==> config.mk <==
export PLATFORM = asap7
export DESIGN_NAME = credit_manager_flat
export DESIGN_NICKNAME = d
export VERILOG_FILES = /design/src/rtl/vend_pkg.sv /design/src/rtl/credit_manager_if.sv /design/src/rtl/coin_edge_detect.sv /design/src/rtl/credit_manager.sv /design/src/flat_wrapper.sv
export SDC_FILE = /design/constraint.sdc
export NUM_CORES = 1
export LEC_CHECK = 0
export BUFFER_PORTS_ARGS = -buffer_cell BUFx3_ASAP7_75t_R
export CORE_AREA = 1 1 8.4 12.2
export CORNER = WC
export CTS_CLUSTER_DIAMETER = 50
export DETAILED_ROUTE_END_ITERATION = 16
export DIE_AREA = 0 0 9.4 13.2
export GPL_TIMING_DRIVEN = 0
export PLACE_DENSITY = 0.77
export SYNTH_ARGS = -nofsm -noshare
export SYNTH_HDL_FRONTEND = slang
export SYNTH_SLANG_ARGS = --single-unit
==> constraint.sdc <==
# times in ps, capacitances in fF
create_clock -name clk -period 3330 [get_ports clk]
set_clock_uncertainty 5 [all_clocks]
set_input_delay 499.5 -clock clk [delete_from_list [all_inputs] [get_ports clk]]
set_output_delay 499.5 -clock clk [all_outputs]
set_load 10 [all_outputs]
==> src/rtl/vend_pkg.sv <==
// Shared types and default parameters for the vending credit datapath.
package vend_pkg;

  typedef enum logic [1:0] {IDLE, PAY, GAP} credit_state_t;

  localparam int DEF_NUM_COINS  = 3;
  localparam int DEF_CREDIT_W   = 8;
  localparam int DEF_MAX_CREDIT = 200;
  localparam int DEF_CHANGE_GAP = 4;

  localparam logic [DEF_CREDIT_W-1:0] COIN_5  = 8'd5;
  localparam logic [DEF_CREDIT_W-1:0] COIN_10 = 8'd10;
  localparam logic [DEF_CREDIT_W-1:0] COIN_25 = 8'd25;

  // Index 0 is the smallest denomination.
  localparam logic [DEF_NUM_COINS*DEF_CREDIT_W-1:0] DEF_COIN_VALUES = {COIN_25, COIN_10, COIN_5};

endpackage

==> src/rtl/credit_manager_if.sv <==
// Coin, purchase and change signals between the front end / dispense controller and credit_manager.
interface credit_manager_if
  import vend_pkg::*;
#(
  parameter int NUM_COINS = DEF_NUM_COINS,
  parameter int CREDIT_W  = DEF_CREDIT_W
);
  logic [NUM_COINS-1:0] coin_in;
  logic [NUM_COINS-1:0] coin_reject;
  logic                 buy_req;
  logic [CREDIT_W-1:0]  price;
  logic                 buy_ack;
  logic                 buy_nack;
  logic                 refund_req;
  logic [NUM_COINS-1:0] change_out;
  logic                 busy;
  logic [CREDIT_W-1:0]  credit;

  modport master (
    output coin_in, buy_req, price, refund_req,
    input  coin_reject, buy_ack, buy_nack, change_out, busy, credit
  );

  modport slave (
    input  coin_in, buy_req, price, refund_req,
    output coin_reject, buy_ack, buy_nack, change_out, busy, credit
  );
endinterface

==> src/rtl/coin_edge_detect.sv <==
// Registered rising-edge detector across all coin channels; a held-high level yields one event.
module coin_edge_detect #(
  parameter int WIDTH = 3
) (
  input  logic             clk,
  input  logic             reset,
  input  logic [WIDTH-1:0] level,
  output logic [WIDTH-1:0] rise
);
  logic [WIDTH-1:0] prev_reg;

  always_ff @(posedge clk or posedge reset) begin
    if (reset) prev_reg <= '0;
    else       prev_reg <= level;
  end

  for (genvar gi = 0; gi < WIDTH; gi++) begin : g_rise
    assign rise[gi] = level[gi] & ~prev_reg[gi];
  end
endmodule

==> src/rtl/credit_manager.sv <==
// Credit engine: coin acceptance with ceiling, purchase ack/nack and paced change payout.
module credit_manager
  import vend_pkg::*;
#(
  parameter int                            NUM_COINS   = DEF_NUM_COINS,
  parameter int                            CREDIT_W    = DEF_CREDIT_W,
  parameter logic [NUM_COINS*CREDIT_W-1:0] COIN_VALUES = DEF_COIN_VALUES,
  parameter int                            MAX_CREDIT  = DEF_MAX_CREDIT,
  parameter int                            CHANGE_GAP  = DEF_CHANGE_GAP
) (
  input logic             clk,
  input logic             reset,
  credit_manager_if.slave bus
);
  localparam int SUM_W = CREDIT_W + 1;
  localparam int GAP_W = (CHANGE_GAP > 1) ? $clog2(CHANGE_GAP) : 1;

  function automatic logic [CREDIT_W-1:0] coin_val(input int idx);
    return COIN_VALUES[idx*CREDIT_W +: CREDIT_W];
  endfunction

  credit_state_t        state_reg, state_next;
  logic [CREDIT_W-1:0]  credit_reg, credit_next;
  logic [GAP_W-1:0]     gap_cnt_reg, gap_cnt_next;
  logic [NUM_COINS-1:0] coin_reject_reg, coin_reject_next;
  logic [NUM_COINS-1:0] change_out_reg, change_out_next;
  logic                 buy_ack_reg, buy_ack_next;
  logic                 buy_nack_reg, buy_nack_next;

  logic [NUM_COINS-1:0] coin_evt;
  logic [SUM_W-1:0]     sum;
  logic [CREDIT_W-1:0]  pay_val;
  logic [NUM_COINS-1:0] pay_hot;

  coin_edge_detect #(.WIDTH(NUM_COINS)) u_edge (
    .clk   (clk),
    .reset (reset),
    .level (bus.coin_in),
    .rise  (coin_evt)
  );

  // Largest denomination that still fits in the current credit; none selected ends the payout.
  always_comb begin
    pay_val = '0;
    pay_hot = '0;
    for (int i = 0; i < NUM_COINS; i++) begin
      if (credit_reg >= coin_val(i)) begin
        pay_val = coin_val(i);
        pay_hot = NUM_COINS'(1) << i;
      end
    end
  end

  always_comb begin
    state_next       = state_reg;
    credit_next      = credit_reg;
    gap_cnt_next     = gap_cnt_reg;
    coin_reject_next = '0;
    change_out_next  = '0;
    buy_ack_next     = 1'b0;
    buy_nack_next    = 1'b0;
    sum              = {1'b0, credit_reg};

    case (state_reg)
      IDLE: begin
        // Purchase is deducted first; coins then accumulate on top in ascending channel order.
        if (bus.buy_req) begin
          if (bus.price <= credit_reg) begin
            sum          = sum - {1'b0, bus.price};
            buy_ack_next = 1'b1;
          end else begin
            buy_nack_next = 1'b1;
          end
        end
        for (int i = 0; i < NUM_COINS; i++) begin
          if (coin_evt[i]) begin
            if (sum + {1'b0, coin_val(i)} <= SUM_W'(MAX_CREDIT)) sum = sum + {1'b0, coin_val(i)};
            else coin_reject_next[i] = 1'b1;
          end
        end
        credit_next = sum[CREDIT_W-1:0];
        if (bus.refund_req && !bus.buy_req) state_next = PAY;
      end

      PAY: begin
        coin_reject_next = coin_evt;
        buy_nack_next    = bus.buy_req;
        if (pay_hot == '0) begin
          state_next = IDLE;
        end else begin
          change_out_next = pay_hot;
          credit_next     = credit_reg - pay_val;
          if (CHANGE_GAP == 0) begin
            state_next = PAY;
          end else begin
            state_next   = GAP;
            gap_cnt_next = GAP_W'(CHANGE_GAP - 1);
          end
        end
      end

      GAP: begin
        coin_reject_next = coin_evt;
        buy_nack_next    = bus.buy_req;
        if (gap_cnt_reg == '0) state_next = PAY;
        else                   gap_cnt_next = gap_cnt_reg - 1'b1;
      end

      default: state_next = IDLE;
    endcase
  end

  always_ff @(posedge clk or posedge reset) begin
    if (reset) begin
      state_reg       <= IDLE;
      credit_reg      <= '0;
      gap_cnt_reg     <= '0;
      coin_reject_reg <= '0;
      change_out_reg  <= '0;
      buy_ack_reg     <= 1'b0;
      buy_nack_reg    <= 1'b0;
    end else begin
      state_reg       <= state_next;
      credit_reg      <= credit_next;
      gap_cnt_reg     <= gap_cnt_next;
      coin_reject_reg <= coin_reject_next;
      change_out_reg  <= change_out_next;
      buy_ack_reg     <= buy_ack_next;
      buy_nack_reg    <= buy_nack_next;
    end
  end

  assign bus.coin_reject = coin_reject_reg;
  assign bus.change_out  = change_out_reg;
  assign bus.buy_ack     = buy_ack_reg;
  assign bus.buy_nack    = buy_nack_reg;
  assign bus.busy        = (state_reg != IDLE);
  assign bus.credit      = credit_reg;
endmodule
==> src/flat_wrapper.sv <==
// flat-port wrapper written by rule: the top's interface ports become plain ports
module credit_manager_flat import vend_pkg::*;
#(
  parameter int                            NUM_COINS   = DEF_NUM_COINS,
  parameter int                            CREDIT_W    = DEF_CREDIT_W,
  parameter logic [NUM_COINS*CREDIT_W-1:0] COIN_VALUES = DEF_COIN_VALUES,
  parameter int                            MAX_CREDIT  = DEF_MAX_CREDIT,
  parameter int                            CHANGE_GAP  = DEF_CHANGE_GAP
)
  (clk, reset, bus_coin_in, bus_buy_req, bus_price, bus_refund_req, bus_coin_reject, bus_buy_ack, bus_buy_nack, bus_change_out, bus_busy, bus_credit);
  credit_manager_if #(.NUM_COINS(NUM_COINS), .CREDIT_W(CREDIT_W)) bus_i ();
  input logic clk;
  input logic reset;
  input wire logic [$bits(bus_i.coin_in)-1:0] bus_coin_in;
  input wire logic [$bits(bus_i.buy_req)-1:0] bus_buy_req;
  input wire logic [$bits(bus_i.price)-1:0] bus_price;
  input wire logic [$bits(bus_i.refund_req)-1:0] bus_refund_req;
  output wire logic [$bits(bus_i.coin_reject)-1:0] bus_coin_reject;
  output wire logic [$bits(bus_i.buy_ack)-1:0] bus_buy_ack;
  output wire logic [$bits(bus_i.buy_nack)-1:0] bus_buy_nack;
  output wire logic [$bits(bus_i.change_out)-1:0] bus_change_out;
  output wire logic [$bits(bus_i.busy)-1:0] bus_busy;
  output wire logic [$bits(bus_i.credit)-1:0] bus_credit;
  assign bus_i.coin_in = bus_coin_in;
  assign bus_i.buy_req = bus_buy_req;
  assign bus_i.price = bus_price;
  assign bus_i.refund_req = bus_refund_req;
  assign bus_coin_reject = bus_i.coin_reject;
  assign bus_buy_ack = bus_i.buy_ack;
  assign bus_buy_nack = bus_i.buy_nack;
  assign bus_change_out = bus_i.change_out;
  assign bus_busy = bus_i.busy;
  assign bus_credit = bus_i.credit;
  credit_manager #(.NUM_COINS(NUM_COINS), .CREDIT_W(CREDIT_W), .COIN_VALUES(COIN_VALUES), .MAX_CREDIT(MAX_CREDIT), .CHANGE_GAP(CHANGE_GAP)) u_core (.clk(clk), .reset(reset), .bus(bus_i));
endmodule
**Word-level counts from Yosys, hierarchy flattened**

Cells that the tools add are included.
W data, S select, Z words.

- Memories kept: 0
- Flip-flop bits (word level): 23
- Bits in latches: 0
- Memory bits (writable): 0
- Word-level logic and storage cells: 86
- Bits of input ports: 15
- Bits in read-only memories: 0

- Magnitude comparators: 7
- Add/subtract/negate cells: 6
- Multipliers: 0
- Muxes and demuxes: 41
- Reductions and logical operators: 12
- Shift operators: 0
- Bitwise operators: 6
- Eq/ne operators: 6
- Div/mod/pow operators: 0

Operators with widths:

| cell | count |
|---|---|
| $mux W9 | 9 |
| $le A9 B8 Y1 const B | 3 |
| $mux W8 | 3 |
| $pmux W8 S2 | 1 |
| $mux W1 | 12 |
| $mux W2 | 6 |
| $mux W3 | 4 |
| $add A9 B3 Y9 const B | 1 |
| $add A9 B4 Y9 const B | 1 |
| $add A9 B5 Y9 const B | 1 |
| $sub A8 B8 Y9 | 1 |
| $ge A8 B3 Y1 const B | 1 |
| $ge A8 B4 Y1 const B | 1 |
| $ge A8 B5 Y1 const B | 1 |
| $le A8 B8 Y1 | 1 |
| $sub A8 B5 Y8 | 1 |
| $pmux W2 S3 | 1 |
| $pmux W3 S2 | 1 |
| $reduce_bool A2 Y1 | 3 |
| $mux W5 | 1 |
| $logic_not A2 Y1 | 2 |
| $mux W4 | 1 |
| $ne A2 B1 Y1 const B | 2 |
| $ne A2 B2 Y1 const B | 2 |
| 13 further kinds | 18 |

**Logic depth before layout (Yosys ltp)**

- Word-level depth: 19
- Gate-level depth with buffers: 24
- Gate-level depth less buffers: 19

**Modules after synthesis**

Synthesis repeated with hierarchy kept, for this count alone.

- Cell total of the unflattened synthesis: 368
- Area total of the unflattened synthesis: 44.965 um2

By module, submodules not included:

| module | instances | area an instance (um2) | cells an instance | seq. area each (um2) |
|---|---|---|---|---|
| credit_manager | 1 | 43.303 | 360 | 7.582 |
| coin_edge_detect | 1 | 1.662 | 8 | 1.137 |

**Worst setup path before layout**

OpenSTA, ideal clock, no wires.

- Path type: input -> register
- Start point: input bus_price[0]
- End point: register u_core.credit_reg[3], in the netlist u_core.bus.credit[3]
- Cell stages on the path: 22
- Buffers on the path: 3
- Library setup time: 33.1 ps
- Arrival time: 1409.4 ps
- Slack: 1882.5 ps
- Required time: 3291.9 ps
- Path through: AND2x2 > FAx1 > INVx1 > MAJx2 > OAI21x1 > AO21x2 > BUFx6f > AND3x2 > AO211x2 > AO211x2 > AND4x1 > BUFx6f > AND3x4 > AOI211x1 > OA211x2 > MAJx2 > XNOR2x1 > AO211x2 > AO32x1 > AO221x1 > AO32x1 > BUFx3

- Word-level cells in the longest chain between the ends: 19
- Elaborated cells between the ends (all ways): 20
- Classes of those cells: 4 x add/sub; 4 x order compare; 12 x mux

Ends and longest elaborated chain:

| element | RTL line | text |
|---|---|---|
| start, declared | flat_wrapper.sv:16 | `input wire logic [$bits(bus_i.price)-1:0] bus_price;` |
| $sub A8 B8 Y9 / $le A8 B8 Y1 (equally long branches) | credit_manager.sv:69, credit_manager.sv:68 |  |
| $mux W9 (*) | credit_manager.sv:68 | `if (bus.price <= credit_reg) begin` |
| $mux W9 (*) | credit_manager.sv:67 | `if (bus.buy_req) begin` |
| $mux W9 (*) | credit_manager.sv:64 | `case (state_reg)` |
| $add A9 B3 Y9 | credit_manager.sv:77 | `if (sum + {1'b0, coin_val(i)} <= SUM_W'(MAX_CREDIT)) sum = sum + {1'b0, coin_val(i)};` |
| $le A9 B8 Y1 | credit_manager.sv:77 |  |
| $mux W9 | credit_manager.sv:77 |  |
| $mux W9 (*) | credit_manager.sv:76 | `if (coin_evt[i]) begin` |
| [... 3 more ...] | n/a |  |
| $mux W9 | credit_manager.sv:77 |  |
| $mux W9 (*) | credit_manager.sv:76 |  |
| $mux W9 (*) | credit_manager.sv:64 |  |
| $add A9 B5 Y9 | credit_manager.sv:77 |  |
| $le A9 B8 Y1 | credit_manager.sv:77 |  |
| $mux W8 | credit_manager.sv:77 |  |
| $mux W8 (*) | credit_manager.sv:76 |  |
| $pmux W8 S2 (*) | credit_manager.sv:64 |  |
| end signal, assigned | credit_manager.sv:124 | `credit_reg <= credit_next;` |
| end, declared | credit_manager.sv:23 | `logic [CREDIT_W-1:0] credit_reg, credit_next;` |

Every way passes the cells marked *; elsewhere a longest branch is shown, timed or not. The select of a mux whose other input is x is not followed.
A chain may end at the register's enable or synchronous reset.

**Worst setup path in the final report**

Ends and elaborated chain as after synthesis.

==> summary.json <==
{
  "detail_route.wl_per_cell": {"value": 1.798, "unit": "um"},
  "maximum_capacitance_violations": {"value": 0},
  "design.die.area": {"value": 124.1, "unit": "sq um"},
  "critical_path_class": {"value": "input port to flop"},
  "routed_via_density": {"value": 6.713},
  "grt.overflow.total": {"value": 0},
  "grt_setup_unrepaired": {"value": "false"},
  "insertedDiodeCount": {"value": 0},
  "pwr_density_cell": {"value": 2139, "unit": "mW/mm^2"},
  "max_reg_flops": {"value": 8},
  "cts_num_sinks": {"value": 23},
  "starting_density": {"value": 53.01, "unit": "%"},
  "synth_area_per_cell": {"value": 0.1264, "unit": "sq um"},
  "layout_cell_share_with_drive_strength_beyond_1": {"value": 43.72, "unit": "%"},
  "ys.warnings.count": {"value": 1},
  "total_leakage_power": {"value": 0.5027, "unit": "uW"},
  "clk-insertion-delay-late": {"value": 76, "unit": "ps"},
  "critical-path-top-cell-by-count": {"value": "AO211x2"},
  "finalHoldViolations": {"value": 0},
  "die-width": {"value": 9.400, "unit": "um"},
  "fmax": {"value": 678.6, "unit": "MHz"},
  "min_period": {"value": 1474, "unit": "ps"},
  "remaining_drc_errors": {"value": 0},
  "m2Wirelength": {"value": 283, "unit": "um"},
  "flow.area_growth_from_synthesis": {"value": 15.63, "unit": "%"},
  "top_level_ports": {"value": 32},
  "hold_path_class": {"value": "flop to flop"},
  "timing.final.max_slew_violations": {"value": 0},
  "timing.final.setup_violations": {"value": 0},
  "placementRows": {"value": 41},
  "numCtsBuffers": {"value": 3},
  "path_cells": {"value": "BUFx3, AND2x2, FAx1, INVx1, MAJx2, OAI21x1, AO21x2, BUFx6f, AND3x2, AO211x2, AO211x2, AND4x1, BUFx6f, AND3x4, AOI211x1, OA211x2, MAJx2, XNOR2x1, AO211x2, AO32x1, AO221x1, AO32x1, BUFx3"},
  "filler_cells_inserted": {"value": 454},
  "clk_pin_slew": {"value": 37, "unit": "ps"},
  "run_status": {"value": "finished clean"},
  "ys_types": {"value": 44},
  "vias": {"value": 3222},
  "final_min_period_over_clock_period": {"value": 44.25, "unit": "%"},
  "finish.net_count": {"value": 417},
  "max_slew.worst_pin.slew": {"value": 145.3, "unit": "ps"},
  "numPortBuffers": {"value": 30},
  "critPathLaunchType": {"value": "input port"},
  "chip_height": {"value": 13.20, "unit": "um"},
  "tns": {"value": 0, "unit": "ps"},
  "worst_path_largest_cell_delay": {"value": 74, "unit": "ps"},
  "peakVddDrop": {"value": 0.5836, "unit": "mV"},
  "grt_start_max_net_pins": {"value": 24},
  "cp_data_arrival_time": {"value": 1517, "unit": "ps"},
  "detailedPlacementHpwl": {"value": 718.5, "unit": "um"},
  "synth_seq_area_share": {"value": 20.23, "unit": "%"},
  "gp_routability_congestion": {"value": 0.6076},
  "tritoncts": {"value": "done"},
  "hold_buffers": {"value": 0},
  "post_cts.resized_instances": {"value": 0},
  "placeableCoreArea": {"value": 81.30, "unit": "sq um"},
  "initialDrtViolationCount": {"value": 39},
  "postRouteWirelength": {"value": 863, "unit": "um"},
  "post_synthesis_cell_count": {"value": 341},
  "crit_path_top_delay_cell": {"value": "AO211x2"},
  "max-slew-margin-rel": {"value": 54.60, "unit": "%"},
  "via_count_of_the_first_global_routing_pass": {"value": 3117},
  "m4_length": {"value": 55, "unit": "um"},
  "ctsHtreeMaxLevel": {"value": 1},
  "critical_path.max_fanout": {"value": 10},
  "synth_seq_cells": {"value": 23},
  "grt_first_pass_wirelength": {"value": 1.431, "unit": "mm"},
  "antenna_violating_nets_post_route": {"value": 0},
  "detailroute.wirelength.m3": {"value": 496, "unit": "um"},
  "cts_setup_buffers": {"value": 0},
  "crit_required": {"value": 3374, "unit": "ps"},
  "syn_area": {"value": 43.10, "unit": "sq um"},
  "number_of_buffers_on_the_longest_clock_path": {"value": 2},
  "grt.total_usage": {"value": 8.721, "unit": "%"},
  "clock_tree.root_cell": {"value": "BUFx4"},
  "total_power_of_the_final_layout": {"value": 106.6, "unit": "uW"},
  "crit_path_end_kind": {"value": "flop"},
  "pre_antenna_drt_iters": {"value": 4}
}
==> cell type report <==
| class | count | area (sq um) | share of cell area, % |
|---|---|---|---|
| Buffer | 19 | 1.764 | 3.540 |
| Clock buffer | 4 | 0.5103 | 1.024 |
| Inverter | 31 | 1.371 | 2.750 |
| Multi-Input combinational cell | 267 | 31.22 | 62.64 |
| Sequential cell | 23 | 8.719 | 17.50 |
| Tap cell | 82 | 2.391 | 4.798 |
| Tie cell | 23 | 1.006 | 2.019 |
| Timing Repair Buffer | 31 | 2.858 | 5.734 |
==> Yosys cell counts (all sizes together) <==
cell type / instances / share of area [%]
FA: 3 / 1.4
AOI211: 6 / 2.4
OA21: 20 / 4.7
OR4: 4 / 0.95
OA211: 14 / 3.8
AO211: 7 / 3.8
OAI22: 3 / 1.0
AOI22: 2 / 0.68
OR2: 9 / 1.8
AND2: 24 / 4.9
DFFASRHQN: 23 / 20
AND4: 7 / 1.7
NOR3: 1 / 0.37
AO31: 2 / 1.1
OA31: 3 / 1.5
OR3: 4 / 0.81
AOI21: 9 / 2.4
NOR2: 14 / 2.8
AND3: 24 / 5.2
AND5: 4 / 1.1
BUF: 19 / 4.1
XOR2: 8 / 3.0
NAND2: 24 / 5.1
AOI221: 1 / 0.47
MAJ: 4 / 1.2
TIEHI: 1 / 0.10
AO21: 27 / 5.5
AO221: 3 / 1.0
NAND3: 3 / 1.1
INV: 31 / 3.1
OAI21: 8 / 2.2
OA33: 1 / 0.34
AO22: 3 / 0.95
AO32: 3 / 0.81
XNOR2: 22 / 8.2
==> cell usage in the layout, fill, tap and decap left out, drive strengths merged, types with 8 or more instances in the layout <==
master | netlist | layout
BUF | 19 | 54
INV | 31 | 31
AO21 | 27 | 27
AND2 | 24 | 24
AND3 | 24 | 24
NAND2 | 24 | 24
DFFASRHQN | 23 | 23
TIEHI | 1 | 23
XNOR2 | 22 | 22
OA21 | 20 | 20
NOR2 | 14 | 14
OA211 | 14 | 14
OR2 | 9 | 9
AOI21 | 9 | 9
OAI21 | 8 | 8
XOR2 | 8 | 8
==> where the power goes <==
part / total [uW] / switching [uW] / internal [uW]
combinational: 91.0 / 48.4 / 42.1
clock: 4.22 / 1.95 / 2.26
sequential: 11.4 / 1.99 / 9.35
total: 107 / 52.4 / 53.7
==> cells by family (layout without fill, tap and decap cells) <==
family,after synthesis,after routing,share of synthesized area [%]
buf+inv,50,85,7.240
compound gates,112,112,32.75
flops,23,23,20.23
xor+xnor,30,30,11.20
fa+ha+maj,7,7,2.639
other cells,1,23,0.1015
simple gates,118,118,25.85
==> critical path: cells and delay by family <==
kind                       cells  cell delay, ps
adders and majority gates      3             140
AOI/OAI and AO/OA             10             483
and+or+nand+nor                4             186
xor gates and xnor gates       1              49
buffers and inverters          5             153
==> final timing paths <==
kind | depth (start not counted) | end | startpoint | slack [ps]
min reg2reg | 1 | u_core.gap_cnt_reg[1] | u_core.gap_cnt_reg[1] | 82
min in group asynchronous | 2 | u_core.bus.coin_reject[2] | reset | 420
max | 23 | u_core.bus.credit[3] | bus_price[0] | 1856
max in group asynchronous | 3 | u_core.bus.credit[3] | reset | 2821
max reg2reg | 21 | u_core.bus.credit[3] | u_core.bus.credit[1] | 2163
min | 1 | u_core.gap_cnt_reg[1] | u_core.gap_cnt_reg[1] | 82
==> per-stage QoR <==
stage	hold slack (ps)	util, %	std cells	area [sq um]	setup WS (ps)
4_1_cts	82.49	60.99	479	49.59	1861
5_1_grt	84.35	61.30	480	49.83	1823
6_report	81.94	61.30	480	49.83	1856
2_1_floorplan	78.21	-	363	44.06	1883
3_5_place_dp	83.41	60.37	475	49.08	1779
3_3_place_gp	81.69	60.37	475	49.08	1790
==> metal layers <==
metal	track usage, %	vias up	share of wire [%]
M1	-	1294	-
M2	17.34	1757	33
M3	20.79	142	57
M4	1.495	29	6.4
M5	1.993	0	3.1
M6	0	0	0
M7	0	-	0
(Power assumes the default switching activity.)
